==> config.mk <==
export PLATFORM = asap7
export DESIGN_NAME = serial_pattern_detect
export DESIGN_NICKNAME = d
export VERILOG_FILES = /design/src/rtl/serial_pattern_detect.sv
export SDC_FILE = /design/constraint.sdc
export NUM_CORES = 1
export LEC_CHECK = 0
export BUFFER_PORTS_ARGS = -buffer_cell BUFx4_ASAP7_75t_R
export CAP_MARGIN = 40
export CORE_MARGIN = 1
export CORE_UTILIZATION = 29
export CORNER = BC
export CTS_BUF_LIST = BUFx8_ASAP7_75t_R
export CTS_CLUSTER_DIAMETER = 8
export DETAILED_ROUTE_END_ITERATION = 12
export PLACE_DENSITY = 0.46
export RECOVER_POWER = 100
export SYNTH_ARGS = -nofsm -noshare
export SYNTH_HDL_FRONTEND = slang
export SYNTH_SLANG_ARGS = --single-unit
export TNS_END_PERCENT = 20
==> constraint.sdc <==
# times in ps, capacitances in fF
create_clock -name clock -period 240 [get_ports clock]
set_input_delay 48 -clock clock [delete_from_list [all_inputs] [get_ports clock]]
set_output_delay 48 -clock clock [all_outputs]
set_load 3 [all_outputs]
==> src/rtl/serial_pattern_detect.sv <==
// Serial pattern detector.
// Qualified serial bits shift into a W-bit window that is compared against a
// loadable pattern under a loadable care-mask. Matches are reported as a
// registered one-cycle pulse and tallied in a saturating counter.
module serial_pattern_detect #(
  parameter int W     = 8,
  parameter int CNT_W = 8
) (
  input  logic             clock,
  input  logic             rst_n,
  input  logic             ser_in,
  input  logic             ser_valid,
  input  logic [W-1:0]     pattern,
  input  logic [W-1:0]     mask,
  input  logic             p_load,
  input  logic             overlap,
  input  logic             o_load,
  input  logic             count_clr,
  output logic             found,
  output logic [CNT_W-1:0] match_count
);

  localparam int FILL_W = $clog2(W + 1);
  localparam logic [FILL_W-1:0] FILL_FULL = FILL_W'(W);
  localparam logic [CNT_W-1:0]  CNT_MAX   = '1;

  // Counter increment that sticks at the all-ones value.
  function automatic logic [CNT_W-1:0] satInc(input logic [CNT_W-1:0] v);
    return (v == CNT_MAX) ? v : v + CNT_W'(1);
  endfunction

  // Fill count after one more sample, clamped at a full window.
  function automatic logic [FILL_W-1:0] fillSat(input logic [FILL_W-1:0] v);
    return (v == FILL_FULL) ? FILL_FULL : v + FILL_W'(1);
  endfunction

  logic [W-1:0]      patQ;
  logic [W-1:0]      mskQ;
  logic              ovlQ;
  logic [W-1:0]      srQ;
  logic [FILL_W-1:0] fillQ;

  logic [W-1:0]      srNext;
  logic [FILL_W-1:0] fillSample;
  logic [FILL_W-1:0] fillNext;
  logic [W-1:0]      maskedDiff;
  logic              windowFull;
  logic              isMatch;
  logic              anyLoad;

  // Window shift, fill tracking and match decision for the coming edge.
  always_comb begin
    srNext     = srQ;
    fillSample = fillQ;
    fillNext   = fillQ;
    maskedDiff = '0;
    windowFull = 1'b0;
    isMatch    = 1'b0;
    anyLoad    = p_load | o_load;

    if (ser_valid) begin
      // Newest bit enters at the MSB so bit 0 holds the oldest sample.
      srNext     = {ser_in, srQ[W-1:1]};
      fillSample = fillSat(fillQ);
    end

    // Old pattern/mask/mode govern this edge; a load suppresses any match
    // because the freshly loaded settings restart the window count.
    maskedDiff = (srNext ^ patQ) & mskQ;
    windowFull = (fillSample == FILL_FULL);
    isMatch    = ser_valid && !anyLoad && windowFull && (maskedDiff == '0);

    if (anyLoad) begin
      fillNext = '0;
    end else if (isMatch && !ovlQ) begin
      // Non-overlapping search: the next match needs W fresh samples.
      fillNext = '0;
    end else begin
      fillNext = fillSample;
    end
  end

  // Pattern and care-mask registers, loaded together.
  always_ff @(posedge clock) begin
    if (!rst_n) begin
      patQ <= '0;
      mskQ <= '1;
    end else if (p_load) begin
      patQ <= pattern;
      mskQ <= mask;
    end
  end

  // Search-mode register.
  always_ff @(posedge clock) begin
    if (!rst_n) begin
      ovlQ <= 1'b0;
    end else if (o_load) begin
      ovlQ <= overlap;
    end
  end

  // Sample window and fill counter; reset discards any partial window.
  always_ff @(posedge clock) begin
    if (!rst_n) begin
      srQ   <= '0;
      fillQ <= '0;
    end else begin
      srQ   <= srNext;
      fillQ <= fillNext;
    end
  end

  // Registered one-cycle match pulse.
  always_ff @(posedge clock) begin
    if (!rst_n) begin
      found <= 1'b0;
    end else begin
      found <= isMatch;
    end
  end

  // Saturating match counter; clear wins over a same-edge increment.
  always_ff @(posedge clock) begin
    if (!rst_n) begin
      match_count <= '0;
    end else if (count_clr) begin
      match_count <= '0;
    end else if (isMatch) begin
      match_count <= satInc(match_count);
    end
  end

endmodule

==> asap7_excerpts/config.mk <==
# Some lines of asap7/config.mk
# The design's config.mk overrides what is set with ?=.
export DONT_USE_CELLS          = *x1p*_ASAP7* *xp*_ASAP7*
export DONT_USE_CELLS          += SDF* ICG*
export MIN_ROUTING_LAYER       ?= M2
export MIN_CLK_ROUTING_LAYER   ?= M4
export MAX_ROUTING_LAYER       ?= M7
==> asap7_excerpts/tech.lef <==
# Some lines of asap7/lef/asap7_tech_1x_201209.lef
LAYER M1
  TYPE ROUTING ;
  DIRECTION VERTICAL ;
  PITCH 0.036 ;
  WIDTH 0.018 ;
END M1
LAYER M2
  TYPE ROUTING ;
  DIRECTION HORIZONTAL ;
  WIDTH 0.018 ;
  PITCH 0.045 0.036 ;
END M2
LAYER M3
  TYPE ROUTING ;
  DIRECTION VERTICAL ;
  PITCH 0.036 ;
  WIDTH 0.018 ;
END M3
LAYER M4
  TYPE ROUTING ;
  DIRECTION HORIZONTAL ;
  PITCH 0.048 ;
  WIDTH 0.024 ;
END M4
LAYER M5
  TYPE ROUTING ;
  DIRECTION VERTICAL ;
  PITCH 0.048 ;
  WIDTH 0.024 ;
END M5
LAYER M6
  TYPE ROUTING ;
  DIRECTION HORIZONTAL ;
  PITCH 0.064 ;
  WIDTH 0.032 ;
END M6
LAYER M7
  TYPE ROUTING ;
  DIRECTION VERTICAL ;
  PITCH 0.064 ;
  WIDTH 0.032 ;
  TYPE ROUTING ;
  DIRECTION VERTICAL ;
END M7
# Some lines of asap7/lef/asap7sc7p5t_28_R_1x_220121a.lef
SITE asap7sc7p5t
  CLASS CORE ;
  SIZE 0.054 BY 0.270 ;
END asap7sc7p5t
==> asap7_excerpts/setRC.tcl <==
# Some lines of asap7/setRC.tcl
# Resistance in kohm and capacitance in fF, per um of wire. Final timing uses extracted values instead.
set_layer_rc -layer M2 -resistance 4.62311E-02 -capacitance 1.84542E-01
set_layer_rc -layer M3 -resistance 3.63251E-02 -capacitance 1.53955E-01
set_layer_rc -layer M4 -resistance 2.03083E-02 -capacitance 1.89434E-01
set_layer_rc -layer M5 -resistance 1.93005E-02 -capacitance 1.71593E-01
set_layer_rc -layer M6 -resistance 1.18619E-02 -capacitance 1.76146E-01
set_layer_rc -layer M7 -resistance 1.25311E-02 -capacitance 1.47030E-01
set_wire_rc -signal -resistance 3.23151E-02 -capacitance 1.73323E-01
set_wire_rc -clock -resistance 5.13971E-02 -capacitance 1.44549E-01
==> asap7_excerpts/cells.lib <==
/* Parts of the Liberty data used for synthesis and timing (excerpt, values as in the source). It
   holds, for a selection of cell families, the type with the most total area after synthesis of the
   first run. It also covers part of the worst setup path after layout of the first run. Some of
   that path's arcs have their delay table, with only the index points near the path's slews and
   loads. Where several tables fit an arc's edges, the slowest sets its delay; tables that set no
   delay on this path are left out. Units and nominal conditions, the same in each file, are given
   once. Everything else is left out. */
/* asap7/lib/NLDM/asap7sc7p5t_AO_RVT_FF_nldm_211120.lib.gz */
library (asap7sc7p5t_AO_RVT_FF_nldm_211120) {
  delay_model : table_lookup;
  capacitive_load_unit (1,ff);
  leakage_power_unit : "1pW";
  time_unit : "1ps";
  voltage_unit : "1V";
  input_threshold_pct_fall : 50;
  input_threshold_pct_rise : 50;
  nom_temperature : 0;
  nom_voltage : 0.77;
  output_threshold_pct_fall : 50;
  output_threshold_pct_rise : 50;
  slew_lower_threshold_pct_fall : 10;
  slew_lower_threshold_pct_rise : 10;
  slew_upper_threshold_pct_fall : 90;
  slew_upper_threshold_pct_rise : 90;
  operating_conditions (PVT_0P77V_0C) {
    process : 1;
    temperature : 0;
    voltage : 0.77;
  }
  lu_table_template (delay_template_7x7_x1) {
    variable_1 : input_net_transition;
    variable_2 : total_output_net_capacitance;
  }
  cell (AO222x2_ASAP7_75t_R) {
    area : 0.17496;
    pin (Y) {
      direction : output;
      function : "(A1 * A2) + (B1 * B2) + (C1 * C2)";
      timing () {
        related_pin : "B1";
        timing_sense : positive_unate;
        timing_type : combinational;
        when : "(A1 * !A2 * B2 * C1 * !C2)";
        cell_fall (delay_template_7x7_x1) {
          index_1 ("5, 10");
          index_2 ("1.44, 2.88");
          values ( \
            "29.5443, 32.6247", \
            "30.5994, 33.7023" \
          );
        }
      }
    }
    pin (A1) {
      direction : input;
      capacitance : 0.612009;
      rise_capacitance : 0.604263;
      fall_capacitance : 0.612009;
    }
    pin (A2) {
      direction : input;
      capacitance : 0.577875;
      rise_capacitance : 0.577875;
      fall_capacitance : 0.577731;
    }
    pin (B1) {
      direction : input;
      capacitance : 0.608173;
      rise_capacitance : 0.601094;
      fall_capacitance : 0.608173;
    }
    pin (B2) {
      direction : input;
      capacitance : 0.561761;
      rise_capacitance : 0.561761;
      fall_capacitance : 0.56087;
    }
    pin (C1) {
      direction : input;
      capacitance : 0.652363;
      rise_capacitance : 0.652363;
      fall_capacitance : 0.652259;
    }
    pin (C2) {
      direction : input;
      capacitance : 0.609353;
      rise_capacitance : 0.609353;
      fall_capacitance : 0.602179;
    }
  }
  cell (AOI21x1_ASAP7_75t_R) {
    area : 0.11664;
    pin (Y) {
      direction : output;
      function : "(!A1 * !B) + (!A2 * !B)";
      timing () {
        related_pin : "A2";
        timing_sense : negative_unate;
        timing_type : combinational;
        cell_rise (delay_template_7x7_x1) {
          index_1 ("40, 80, 160");
          index_2 ("1.44, 2.88, 5.76");
          values ( \
            "15.8286, 20.4805, 28.7235", \
            "20.3459, 26.1667, 36.0269", \
            "27.1395, 34.3163, 46.5634" \
          );
        }
      }
    }
    pin (A1) {
      direction : input;
      capacitance : 1.23979;
      rise_capacitance : 1.22328;
      fall_capacitance : 1.23979;
    }
    pin (A2) {
      direction : input;
      capacitance : 1.08977;
      rise_capacitance : 1.08884;
      fall_capacitance : 1.08977;
    }
    pin (B) {
      direction : input;
      capacitance : 1.24162;
      rise_capacitance : 1.24162;
      fall_capacitance : 1.23913;
    }
  }
}
/* asap7/lib/NLDM/asap7sc7p5t_INVBUF_RVT_FF_nldm_220122.lib.gz */
library (asap7sc7p5t_INVBUF_RVT_FF_nldm_211120) {
  lu_table_template (delay_template_7x7_x1) {
    variable_1 : input_net_transition;
    variable_2 : total_output_net_capacitance;
  }
  cell (BUFx4_ASAP7_75t_R) {
    area : 0.10206;
    pin (Y) {
      direction : output;
      function : "A";
      timing () {
        related_pin : "A";
        timing_sense : positive_unate;
        timing_type : combinational;
        cell_rise (delay_template_7x7_x1) {
          index_1 ("5, 10");
          index_2 ("5.76, 11.52, 23.04");
          values ( \
            "20.6091, 25.1072, 33.219", \
            "22.2241, 26.7628, 34.855" \
          );
        }
      }
    }
    pin (A) {
      direction : input;
      capacitance : 0.581966;
      rise_capacitance : 0.581966;
      fall_capacitance : 0.581489;
    }
  }
  cell (INVx1_ASAP7_75t_R) {
    area : 0.04374;
    pin (Y) {
      direction : output;
      function : "!A";
      timing () {
        related_pin : "A";
        timing_sense : negative_unate;
        timing_type : combinational;
        cell_fall (delay_template_7x7_x1) {
          index_1 ("10, 20");
          index_2 ("5.76, 11.52");
          values ( \
            "17.9746, 31.2557", \
            "21.2492, 34.4354" \
          );
        }
      }
    }
    pin (A) {
      direction : input;
      capacitance : 0.683716;
      rise_capacitance : 0.683678;
      fall_capacitance : 0.683716;
    }
  }
}
/* asap7/lib/NLDM/asap7sc7p5t_OA_RVT_FF_nldm_211120.lib.gz */
library (asap7sc7p5t_OA_RVT_FF_nldm_211120) {
  lu_table_template (delay_template_7x7_x1) {
    variable_1 : input_net_transition;
    variable_2 : total_output_net_capacitance;
  }
  cell (OA211x2_ASAP7_75t_R) {
    area : 0.11664;
    leakage_power () {
      value : 109.87;
    }
    pin (Y) {
      direction : output;
      function : "(A1 * B * C) + (A2 * B * C)";
      timing () {
        related_pin : "B";
        timing_sense : positive_unate;
        timing_type : combinational;
        when : "(A1 * !A2 * C)";
        cell_rise (delay_template_7x7_x1) {
          index_1 ("10, 20, 40");
          index_2 ("1.44, 2.88, 5.76");
          values ( \
            "21.0047, 23.8775, 28.6563", \
            "23.1398, 26.0131, 30.7879", \
            "26.4805, 29.3783, 34.2161" \
          );
        }
      }
    }
    pin (A1) {
      direction : input;
      capacitance : 0.541166;
      rise_capacitance : 0.536639;
      fall_capacitance : 0.541166;
    }
    pin (A2) {
      direction : input;
      capacitance : 0.570419;
      rise_capacitance : 0.570067;
      fall_capacitance : 0.570419;
    }
    pin (B) {
      direction : input;
      capacitance : 0.437017;
      rise_capacitance : 0.437017;
      fall_capacitance : 0.430291;
    }
    pin (C) {
      direction : input;
      capacitance : 0.447261;
      rise_capacitance : 0.447261;
      fall_capacitance : 0.439142;
    }
  }
}
/* asap7/lib/NLDM/asap7sc7p5t_SIMPLE_RVT_FF_nldm_211120.lib.gz */
library (asap7sc7p5t_SIMPLE_RVT_FF_nldm_250407) {
  lu_table_template (delay_template_7x7) {
    variable_1 : input_net_transition;
    variable_2 : total_output_net_capacitance;
  }
  cell (NAND2x1_ASAP7_75t_R) {
    area : 0.08748;
    cell_leakage_power : 73.0228;
    leakage_power () {
      value : 73.0228;
    }
    pin (Y) {
      direction : output;
      function : "(!A) + (!B)";
    }
    pin (A) {
      direction : input;
      capacitance : 1.07898;
      rise_capacitance : 1.07898;
      fall_capacitance : 1.04531;
    }
    pin (B) {
      direction : input;
      capacitance : 1.08055;
      rise_capacitance : 1.07894;
      fall_capacitance : 1.08055;
    }
  }
  cell (OR4x1_ASAP7_75t_R) {
    area : 0.10206;
    pin (Y) {
      direction : output;
      function : "(A) + (B) + (C) + (D)";
      timing () {
        related_pin : "D";
        timing_sense : positive_unate;
        timing_type : combinational;
        cell_fall (delay_template_7x7) {
          index_1 ("10, 20");
          index_2 ("2.88, 5.76");
          values ( \
            "33.85, 41.7729", \
            "35.3639, 43.2724" \
          );
        }
      }
    }
    pin (A) {
      direction : input;
      capacitance : 0.65693;
      rise_capacitance : 0.65693;
      fall_capacitance : 0.65538;
    }
    pin (B) {
      direction : input;
      capacitance : 0.613645;
      rise_capacitance : 0.602144;
      fall_capacitance : 0.613645;
    }
    pin (C) {
      direction : input;
      capacitance : 0.612334;
      rise_capacitance : 0.599666;
      fall_capacitance : 0.612334;
    }
    pin (D) {
      direction : input;
      capacitance : 0.630443;
      rise_capacitance : 0.61667;
      fall_capacitance : 0.630443;
    }
  }
  cell (XNOR2x2_ASAP7_75t_R) {
    area : 0.16038;
    pin (Y) {
      direction : output;
      function : "(A * B) + (!A * !B)";
      timing () {
        related_pin : "B";
        timing_sense : negative_unate;
        timing_type : combinational;
        when : "!A";
        cell_fall (delay_template_7x7) {
          index_1 ("20, 40");
          index_2 ("1.44, 2.88");
          values ( \
            "27.6704, 30.2613", \
            "30.3133, 32.8804" \
          );
        }
      }
    }
    pin (A) {
      direction : input;
      capacitance : 1.08224;
      rise_capacitance : 1.07583;
      fall_capacitance : 1.08224;
    }
    pin (B) {
      direction : input;
      capacitance : 1.01434;
      rise_capacitance : 1.01434;
      fall_capacitance : 0.918217;
    }
  }
}
/* asap7/lib/NLDM/asap7sc7p5t_SEQ_RVT_FF_nldm_220123.lib */
library (asap7sc7p5t_SEQ_RVT_FF_nldm_220123) {
  cell (DFFHQNx1_ASAP7_75t_R) {
    area : 0.2916;
    leakage_power () {
      value : 150.698;
    }
    pin (QN) {
      direction : output;
      function : "IQN";
    }
    pin (CLK) {
      direction : input;
      capacitance : 0.52201;
      rise_capacitance : 0.517449;
      fall_capacitance : 0.52201;
    }
    pin (D) {
      direction : input;
      capacitance : 0.62135;
      rise_capacitance : 0.62135;
      fall_capacitance : 0.619256;
    }
    ff (IQN,IQNN) {
      clocked_on : "CLK";
      next_state : "!D";
    }
  }
}
# The excerpt's cells in the synthesized netlist of the first run
# synth_cells_by_type
cell_type	count	total_area_um2
DFFHQNx1	38	11.081
NAND2x1	20	1.750
OA211x2	15	1.750
AOI21x1	9	1.050
INVx1	21	0.919
OR4x1	5	0.510
XNOR2x2	2	0.321
AO222x2	1	0.175
types not in the excerpt (20)	84	8.471
total	195	26.025

# Worst setup path after layout of the first run, arc by arc
# With extracted wires. A load is pins plus wire; the timer also models wire resistance, so a delay can differ from the table's value at that load.
# layout_launch
kind	input to register
input_arrival_ps	48.0
# layout_arcs
cell_type	pins	edge_in_out	input_wire_delay_ps	input_slew_ps	load_fF	cell_delay_ps	t_out_ps
BUFx4	A -> Y	rise -> rise	0.0	0.1	6.59	19.5	67.5
INVx1	A -> Y	rise -> fall	0.7	15.7	7.33	23.2	91.3
AOI21x1	A2 -> Y	fall -> rise	0.5	40.2	1.78	16.9	108.7
XNOR2x2	B -> Y	rise -> fall	0.2	20.6	0.66	26.3	135.2
AO222x2	B1 -> Y	fall -> fall	0.0	6.7	1.57	30.1	165.4
OR4x1	D -> Y	fall -> fall	0.2	11.6	3.81	36.4	202.0
BUFx2	A -> Y	fall -> fall	0.3	26.4	3.41	22.6	224.8
OAI21x1	A1 -> Y	fall -> rise	0.2	12.5	0.49	9.1	234.2
OA211x2	B -> Y	rise -> rise	0.0	13.5	0.69	20.2	254.4
# layout_capture
arrival_time_ps	254.5
required_time_ps	268.4
path_slack_ps	14.0

==> flow_metrics.env, run 1 <==
export IMPL_p_leak_nw=21.3
export IMPL_crit_fanout=9
export IMPL_synth_area_per_cell_um2=0.133
export IMPL_min_from="pattern[0]"
export IMPL_diodes=0
export IMPL_comb_power_share_pct=14.6
export IMPL_gp_congestion=0.515
export IMPL_fin_crit_sh_pct=94.2
export IMPL_switching_share_pct=23.7
export IMPL_wl_m2_um=221
export IMPL_cts_htree_levels=2
export IMPL_worst_path_max_delay_cell="OR4x1"
export IMPL_worstSetupPathType="in -> reg"
export IMPL_clkTransAtPathRegs_ps=13
export IMPL_hold_end="patQ[0]$_SDFFE_PN0P_"
export IMPL_layout_nets=266
export IMPL_rsz0062_at_grt="false"
export IMPL_wl_per_cell_um=1.51
export IMPL_yosys_top_cells_count="DFFHQNx1 (38), INVx1 (21), NAND2x1 (20)"
export IMPL_power_density_mw_per_mm2=16400
export IMPL_yosysTopAreaCellShare_pct=42.6
export IMPL_layout_setup_ws_ps=14.0
export IMPL_worst_pin_slew_ps=63.8
export IMPL_die_h_um=11.5
export IMPL_drc_errors=0
export IMPL_grt_max_degree=25
export IMPL_crit_arrival_ps=254
export IMPL_power_switching_w=0.000128
export IMPL_setup_violations=0
export IMPL_die_x_um=11.5
export IMPL_firstDrtPassIters=2
export IMPL_syn_inst=195
export IMPL_place_ws_ps=-17.7
export IMPL_fin_worst_skew_ps=2.25
export IMPL_use_m3_pct=8.31
export IMPL_start_util_pct=30.2
export IMPL_hpwlAfterDp_um=368
export IMPL_dr_wl_m4_um=27
export IMPL_critPathCaptureType="register"
export IMPL_seqPwrFrac_pct=47.6
export IMPL_fmax_mhz=4420
export IMPL_io_pins=33
export IMPL_synth_seq_area_share_pct=42.6
export IMPL_critical_path_cell_count=9
export IMPL_min_path_cells=2
export IMPL_period_needed_ps=226
export IMPL_status="finished clean"
export IMPL_holdWs_ps=36.0
export IMPL_drv_cap=0
export IMPL_area_growth_pct=26.8
export IMPL_clk_latency_ps=37
export IMPL_crit_chain="BUFx4, INVx1, AOI21x1, XNOR2x2, AO222x2, OR4x1, BUFx2, OAI21x1, OA211x2"
export IMPL_synth_top_area_cell="DFFHQNx1"
export IMPL_reg2reg_slack_ps=17
export IMPL_ff2ff_path_depth=8
export IMPL_reg2reg_to="match_count[0]$_SDFFE_PP0P_"
export IMPL_final_hold_viol_count=0
export IMPL_cpPeakStageDelay_ps=36
export IMPL_holdCritPathClass="in -> reg"
export IMPL_yosysMostFrequentCell="DFFHQNx1"
export IMPL_cts_setup_buffers=0
export IMPL_vdd_ir_drop_max_v=0.00365
export IMPL_m2_usage_pct=10.8
export IMPL_hold_buffers=0
export IMPL_grt_util_all_layers_pct=4.66
export IMPL_synth_seq_cells=38
export IMPL_drtIter0Drc=27
export IMPL_power_internal_w=0.000413
export IMPL_worst_path_buf_inv=3
export IMPL_cts_resized=0
export IMPL_antenna_left=0
export IMPL_ys_warn_count=1
export IMPL_numCtsBuffers=5
export IMPL_startpoint_type="primary input"
export IMPL_rows=34
export IMPL_maxSlewHeadroom_pct=80.1
export IMPL_via_per_inst=5.60
export IMPL_r2r_start="srQ[4]$_SDFF_PN0_"
export IMPL_ys_types=28
export IMPL_synth_area_top_cells="DFFHQNx1 (43%), NAND2x1 (6.7%), OA211x2 (6.7%), AND2x2 (5.0%), AOI21x1 (4.0%)"
export IMPL_grt_util_m4_pct=2.04
export IMPL_overflow=0
export IMPL_synthesis_area_um2=26.0
export IMPL_vias=1742
export IMPL_wirelength_um=469
export IMPL_cts_sinks=38
export IMPL_coreArea_um2=86.3
export IMPL_drv_slew=0
export IMPL_fillCellCount=452
export IMPL_top_usage_layer="M2"
export IMPL_fin_tns_setup_ps=0
export IMPL_wl_m3_um=204
export IMPL_synth_main_ff_cell="DFFHQNx1"
export IMPL_cts_tree="done"
export IMPL_synthArstFlopShare_pct=0
export IMPL_grt_pass1_vias=1725
export IMPL_worst_ep_required_time_ps=268
export IMPL_cts_max_path_buffers=2
export IMPL_pwr_share_clk_pct=37.9
export IMPL_portBuffers=32
export IMPL_cpLargestDelayFamily="compound AO/OA/AOI/OAI gates"
export IMPL_drive_gt1_share_pct=43.2
export IMPL_clock_root_buffer="BUFx8"
export IMPL_grt_pass1_wl_um=788
export IMPL_dieArea_um2=132
export IMPL_syn_nets=219
==> power groups by stage <==
stage,Sequential [W],Combinational (W),Clock [W]
finish,0.000257,0.0000788,0.000205
global route,0.000258,0.0000829,0.000217
CTS,0.000258,0.0000809,0.000209
detailed placement,0.000265,0.0000808,0
global placement,0.000265,0.0000807,0
floorplan,0.000264,0.0000592,0
==> routing by layer <==
metal | share of wire (%) | vias to the layer above
M4 | 5.8 | 21
M3 | 43 | 55
M6 | 0 | 0
M2 | 47 | 921
M7 | 0 | -
M1 | - | 745
M5 | 3.4 | 0
==> state kept, by name, indices dropped and copies added, names as in the netlist <==
signal,cells
srQ,8
fillQ,4
ovlQ,1
match_count,8
found,1
mskQ,8
patQ,8
==> logic make-up after synthesis <==
kind of cell	synth area share, %
AO/OA/AOI/OAI	20.4
XOR/XNOR	5.66
AND/OR/NAND/NOR	24.8
flip-flops	42.6
buffers and inverters	6.61
==> worst max path at each step <==
| stage | from | to |
|---|---|---|
| after floorplan | ser_valid | match_count[3]$_SDFFE_PP0P_ |
| after global placement | ser_valid | match_count[0]$_SDFFE_PP0P_ |
| after detailed placement | ser_valid | match_count[0]$_SDFFE_PP0P_ |
| after CTS | srQ[4]$_SDFF_PN0_ | match_count[0]$_SDFFE_PP0P_ |
| after global routing | ser_valid | match_count[0]$_SDFFE_PP0P_ |
| final | ser_valid | match_count[0]$_SDFFE_PP0P_ |
==> layout by cell type, fill, tap and decap left out, drive strengths merged, types with 4 or more instances in the layout <==
cell type  netlist  final
OR4              5      5
DFFHQN          38     38
INV             22     24
OAI21            7      7
BUF              8     54
NAND2           20     20
XOR2             5      5
XNOR2            4      4
OA211           15     15
OR3              7      7
AND2            15     15
AO21            11     11
AOI21            9      9
NOR2             6      6
OR2             10     10
==> through the flow <==
stage	cell area, um2	instances	utilization, %	total power [W]
floorplan	26.0	195	-	0.000323
global placement	32.0	303	37.1	0.000346
detailed placement	32.0	303	37.1	0.000346
CTS	33.2	311	38.5	0.000548
global route	33.0	311	38.3	0.000557
finish	33.0	311	38.3	0.000541
==> cell type report <==
type | instances | area [um2] | share of cell area [%]
inverters | 22 | 0.962 | 2.92
clock inverters | 2 | 0.146 | 0.442
multi-input cells | 127 | 13.2 | 40.0
well taps | 68 | 1.98 | 6.01
repair buffers | 48 | 4.56 | 13.8
flip-flops and latches | 38 | 11.1 | 33.6
clock buffers | 6 | 1.05 | 3.18
Note: power is estimated with default switching activity, not from simulation.
==> run 2, diff against run 1 <==
- PLACE_DENSITY: 0.46 -> default
- PLACE_DENSITY_LB_ADDON: default -> 0.05
==> flow_metrics.env, run 2 (synthesis results as in run 1) <==
export IMPL_status="finished clean"
export IMPL_hold_buffers=0
export IMPL_fmax_mhz=4330
export IMPL_power_w=0.000537
export IMPL_worst_ep_required_time_ps=275
export IMPL_numCtsBuffers=5
export IMPL_setup_violations=0
export IMPL_clk_latency_ps=36
export IMPL_fillCellCount=464
export IMPL_stdcell_area_um2=32.9
export IMPL_worst_path_buf_inv=0
export IMPL_drv_slew=0
export IMPL_crit_fanout=8
export IMPL_maxSlewHeadroom_pct=79.2
export IMPL_cts_resized=0
export IMPL_layout_setup_ws_ps=8.98
export IMPL_cts_tree="done"
export IMPL_die_h_um=11.5
export IMPL_firstDrtPassIters=3
export IMPL_worstSetupPathType="reg -> reg"
export IMPL_startpoint_type="register"
export IMPL_crit_arrival_ps=266
export IMPL_clkTransAtPathRegs_ps=12
export IMPL_seq_area_um2=11.1
export IMPL_drtIter0Drc=49
export IMPL_hpwlAfterDp_um=389
export IMPL_holdCritPathClass="in -> reg"
export IMPL_period_needed_ps=231
export IMPL_wl_per_cell_um=1.60
export IMPL_gp_congestion=0.519
export IMPL_die_x_um=11.5
export IMPL_multiInputGateArea_um2=13.2
export IMPL_layout_common_cells="DFFHQNx1 (38), BUFx4 (30), INVx1 (22)"
export IMPL_startpoint="srQ[4]$_SDFF_PN0_"
export IMPL_vdd_ir_drop_max_v=0.00320
export IMPL_area_growth_pct=26.4
export IMPL_cpLargestDelayFamily="simple AND/OR/NAND/NOR gates"
export IMPL_via_per_inst=5.64
export IMPL_io_pins=33
export IMPL_crit_chain="AND2x2, AOI21x1, XNOR2x2, AO222x2, OR4x1, OR3x1, OA211x2"
export IMPL_drv_cap=0
export IMPL_cts_setup_buffers=0
export IMPL_grt_max_degree=25
export IMPL_vias=1754
export IMPL_dieArea_um2=132
export IMPL_drc_errors=0
export IMPL_antenna_left=0
export IMPL_grt_util_all_layers_pct=4.91
export IMPL_portBuffers=32
export IMPL_grt_pass1_wl_um=839
export IMPL_drive_gt1_share_pct=43.2
export IMPL_start_util_pct=30.2
export IMPL_worst_path_max_delay_cell="OR4x1"
export IMPL_fin_crit_sh_pct=96.3
export IMPL_coreArea_um2=86.3
export IMPL_worst_pin_slew_ps=66.5
export IMPL_cts_htree_levels=2
export IMPL_cpPeakStageDelay_ps=46
export IMPL_layout_nets=266
export IMPL_fin_worst_skew_ps=1.37
export IMPL_wirelength_um=498
export IMPL_clock_root_buffer="BUFx8"
export IMPL_place_inst=303
export IMPL_final_hold_viol_count=0
export IMPL_r2r_start="srQ[4]$_SDFF_PN0_"
export IMPL_cts_max_path_buffers=2
export IMPL_overflow=0
export IMPL_critPathCaptureType="register"
export IMPL_cts_sinks=38
export IMPL_diodes=0
export IMPL_min_from="pattern[0]"
export IMPL_p_leak_nw=21.1
export IMPL_dpl_cell_area_um2=32.1
export IMPL_stdcell_count=311
export IMPL_power_density_mw_per_mm2=16300
export IMPL_grt_pass1_vias=1797
export IMPL_final_common_cell="DFFHQNx1"
export IMPL_rsz0062_at_grt="false"
export IMPL_place_ws_ps=-29.8
export IMPL_rows=34
==> run 2: power by group <==
| part | switching (W) | internal (W) |
|---|---|---|
| clock | 0.0000842 | 0.000115 |
| sequential | 0.00000814 | 0.000250 |
| combinational | 0.0000329 | 0.0000464 |
| total | 0.000125 | 0.000411 |
==> run 2: per-stage QoR <==
stage / utilization (%) / TNS (ps) / hold slack [ps]
6_report: 38.1 / 0 / 36.7
3_3_place_gp: 37.2 / -138 / 38.7
4_1_cts: 38.5 / 0 / 36.3
5_1_grt: 38.1 / 0 / 35.7
3_5_place_dp: 37.2 / -155 / 39.1
2_1_floorplan: - / 0 / 37.5
==> run 2: worst reg2reg max path, delay by kind of cell, from the launching register on <==
family	cells	stage delay, ps
compound gates	3	65
flops	1	40
simple gates	3	98
xor+xnor	1	26
==> run 2: area by class of cell <==
class                      instances  share of cell area (%)
multi-input combinational        127                    40.2
sequential                        38                    33.7
timing repair buffer              48                    13.6
tap                               68                    6.03
clock buffer                       6                    3.19
inverter                          22                    3.01
clock inverter                     2                   0.310
==> run 2: worst paths after layout <==
path,depth (start not counted),endpoint,slack (ps)
setup / recovery,7,match_count[6]$_SDFFE_PP0P_,9
setup reg to reg,7,match_count[6]$_SDFFE_PP0P_,9
hold reg to reg,1,match_count[3]$_SDFFE_PP0P_,39
hold / removal,2,patQ[0]$_SDFFE_PN0P_,37
==> run 2: layer usage <==
metal  GRT usage [%]  routed length (um)
M3              9.44                 236
M4              2.01                  26
M2              10.8                 217
M5              1.71                  18
M7                 0                   0
M6                 0                   0
==> run 3, diff against run 2 <==
- SETUP_SLACK_MARGIN: default -> 15.0
==> flow_metrics.env, run 3 (synthesis results as in run 1) <==
export IMPL_rsz0062_at_grt="false"
export IMPL_power_density_mw_per_mm2=15800
export IMPL_worst_path_max_delay_cell="OR4x2"
export IMPL_wirelength_um=498
export IMPL_grt_max_degree=28
export IMPL_start_util_pct=30.2
export IMPL_vias=1802
export IMPL_cpLargestDelayFamily="simple AND/OR/NAND/NOR gates"
export IMPL_drc_errors=0
export IMPL_hold_buffers=0
export IMPL_cts_htree_levels=2
export IMPL_fin_crit_sh_pct=93.5
export IMPL_via_per_inst=5.72
export IMPL_grt_pass1_wl_um=818
export IMPL_cts_tree="done"
export IMPL_clk_latency_ps=36
export IMPL_dieArea_um2=132
export IMPL_min_from="pattern[1]"
export IMPL_worst_ep_required_time_ps=269
export IMPL_reg2reg_to="match_count[5]$_SDFFE_PP0P_"
export IMPL_final_hold_viol_count=0
export IMPL_period_needed_ps=224
export IMPL_drv_cap=0
export IMPL_portBuffers=32
export IMPL_drive_gt1_share_pct=45.7
export IMPL_drv_slew=0
export IMPL_setup_violations=0
export IMPL_critPathCaptureType="register"
export IMPL_layout_nets=270
export IMPL_cp_common_cell="BUFx2"
export IMPL_hpwlAfterDp_um=385
export IMPL_worstSetupPathType="in -> reg"
export IMPL_clkTransAtPathRegs_ps=12
export IMPL_numCtsBuffers=5
export IMPL_r2r_start="srQ[4]$_SDFF_PN0_"
export IMPL_vdd_ir_drop_max_v=0.00299
export IMPL_fin_tns_setup_ps=0
export IMPL_startpoint="ser_valid"
export IMPL_drtIter0Drc=35
export IMPL_holdCritPathClass="in -> reg"
export IMPL_antenna_left=0
export IMPL_grt_pass1_vias=1817
export IMPL_crit_arrival_ps=253
export IMPL_worst_path_buf_inv=2
export IMPL_gp_congestion=0.533
export IMPL_final_common_cell="DFFHQNx1"
export IMPL_die_x_um=11.5
export IMPL_cpPeakStageDelay_ps=42
export IMPL_startpoint_type="primary input"
export IMPL_fin_worst_skew_ps=1.22
export IMPL_ff2ff_path_depth=8
export IMPL_coreArea_um2=86.3
export IMPL_firstDrtPassIters=3
export IMPL_diodes=0
export IMPL_io_pins=33
export IMPL_layout_common_cells="DFFHQNx1 (38), BUFx4 (30), INVx1 (21)"
export IMPL_cts_max_path_buffers=2
export IMPL_fmax_mhz=4460
export IMPL_min_path_cells=2
export IMPL_reg2reg_slack_ps=20
export IMPL_power_w=0.000528
export IMPL_overflow=0
export IMPL_clock_root_buffer="BUFx8"
export IMPL_crit_fanout=11
export IMPL_status="finished clean"
export IMPL_worst_pin_slew_ps=85.0
export IMPL_crit_chain="BUFx2, AND2x2, AOI21x1, XNOR2x2, AO222x2, OR4x2, BUFx2, OAI21x1, AND3x1"
export IMPL_p_leak_nw=21.9
export IMPL_die_h_um=11.5
export IMPL_area_growth_pct=28.0
export IMPL_hold_end="patQ[1]$_SDFFE_PN0P_"
export IMPL_cts_sinks=38
export IMPL_rows=34
export IMPL_maxSlewHeadroom_pct=73.4
export IMPL_wl_per_cell_um=1.58
export IMPL_grt_util_all_layers_pct=4.77
-- run 3: cell type report --
cell class	instances	area, um2
sequential	38	11.1
clock buffer	5	0.875
multi-input combinational	127	13.3
clock inverter	3	0.190
inverter	22	1.04
fill	436	52.9
timing repair buffer	52	4.86
tap	68	1.98
-- run 3: what timing repair did --
item                                    in CTS  in global routing
endpoints found under the setup margin       2                  2
setup buffers                                0                  4
pin swaps                                    0                  1
gates resized for setup                      1                  0
cloned                                       0                  0
-- run 3: metrics by stage --
stage	utilization, %	std cells	setup slack [ps]	area [um2]	hold slack [ps]
final	38.6	315	15.6	33.3	36.8
after global routing	38.6	315	12.5	33.3	35.6
after CTS	38.5	311	18.4	33.2	36.3
after detailed placement	37.2	303	-27.3	32.1	39.5
after global placement	37.2	303	-25.2	32.1	38.6
after floorplan	-	195	10.6	26.2	37.5
-- run 3: worst max path at each step --
stage | slack (ps) | depth (start not counted) | endpoint
6_report | 16 | 9 | match_count[5]$_SDFFE_PP0P_
5_1_grt | 13 | 8 | match_count[3]$_SDFFE_PP0P_
4_1_cts | 18 | 7 | match_count[6]$_SDFFE_PP0P_
3_5_place_dp | -27 | 8 | match_count[6]$_SDFFE_PP0P_
3_3_place_gp | -25 | 8 | match_count[6]$_SDFFE_PP0P_
2_1_floorplan | 11 | 9 | match_count[6]$_SDFFE_PP0P_
-- run 3: per-layer routing --
metal | routed length [um] | part of all wire [%] | GRT usage, % | up-vias
M2 | 209 | 42 | 10.2 | 968
M4 | 32 | 6.4 | 2.10 | 18
M5 | 16 | 3.2 | 1.77 | 0
M3 | 240 | 48 | 9.23 | 62
M6 | 0 | 0 | 0 | 0
M1 | - | - | - | 754
M7 | 0 | 0 | 0 | -
-- run 3: where the power goes --
part | switching, W | leakage (nW) | internal, W
Sequential | 0.00000788 | 5.94 | 0.000250
Clock | 0.0000902 | 0.875 | 0.0000992
Combinational | 0.0000337 | 15.1 | 0.0000471
Total | 0.000132 | 21.9 | 0.000396
-- run 3: worst register-to-register path: stages (launching register included) --
cell	delay [ps]
DFFHQNx1	38
AND2x2	19
AOI21x1	11
XNOR2x2	26
AO222x2	30
OR4x2	42
BUFx2	20
OAI21x1	8
AND3x1	18
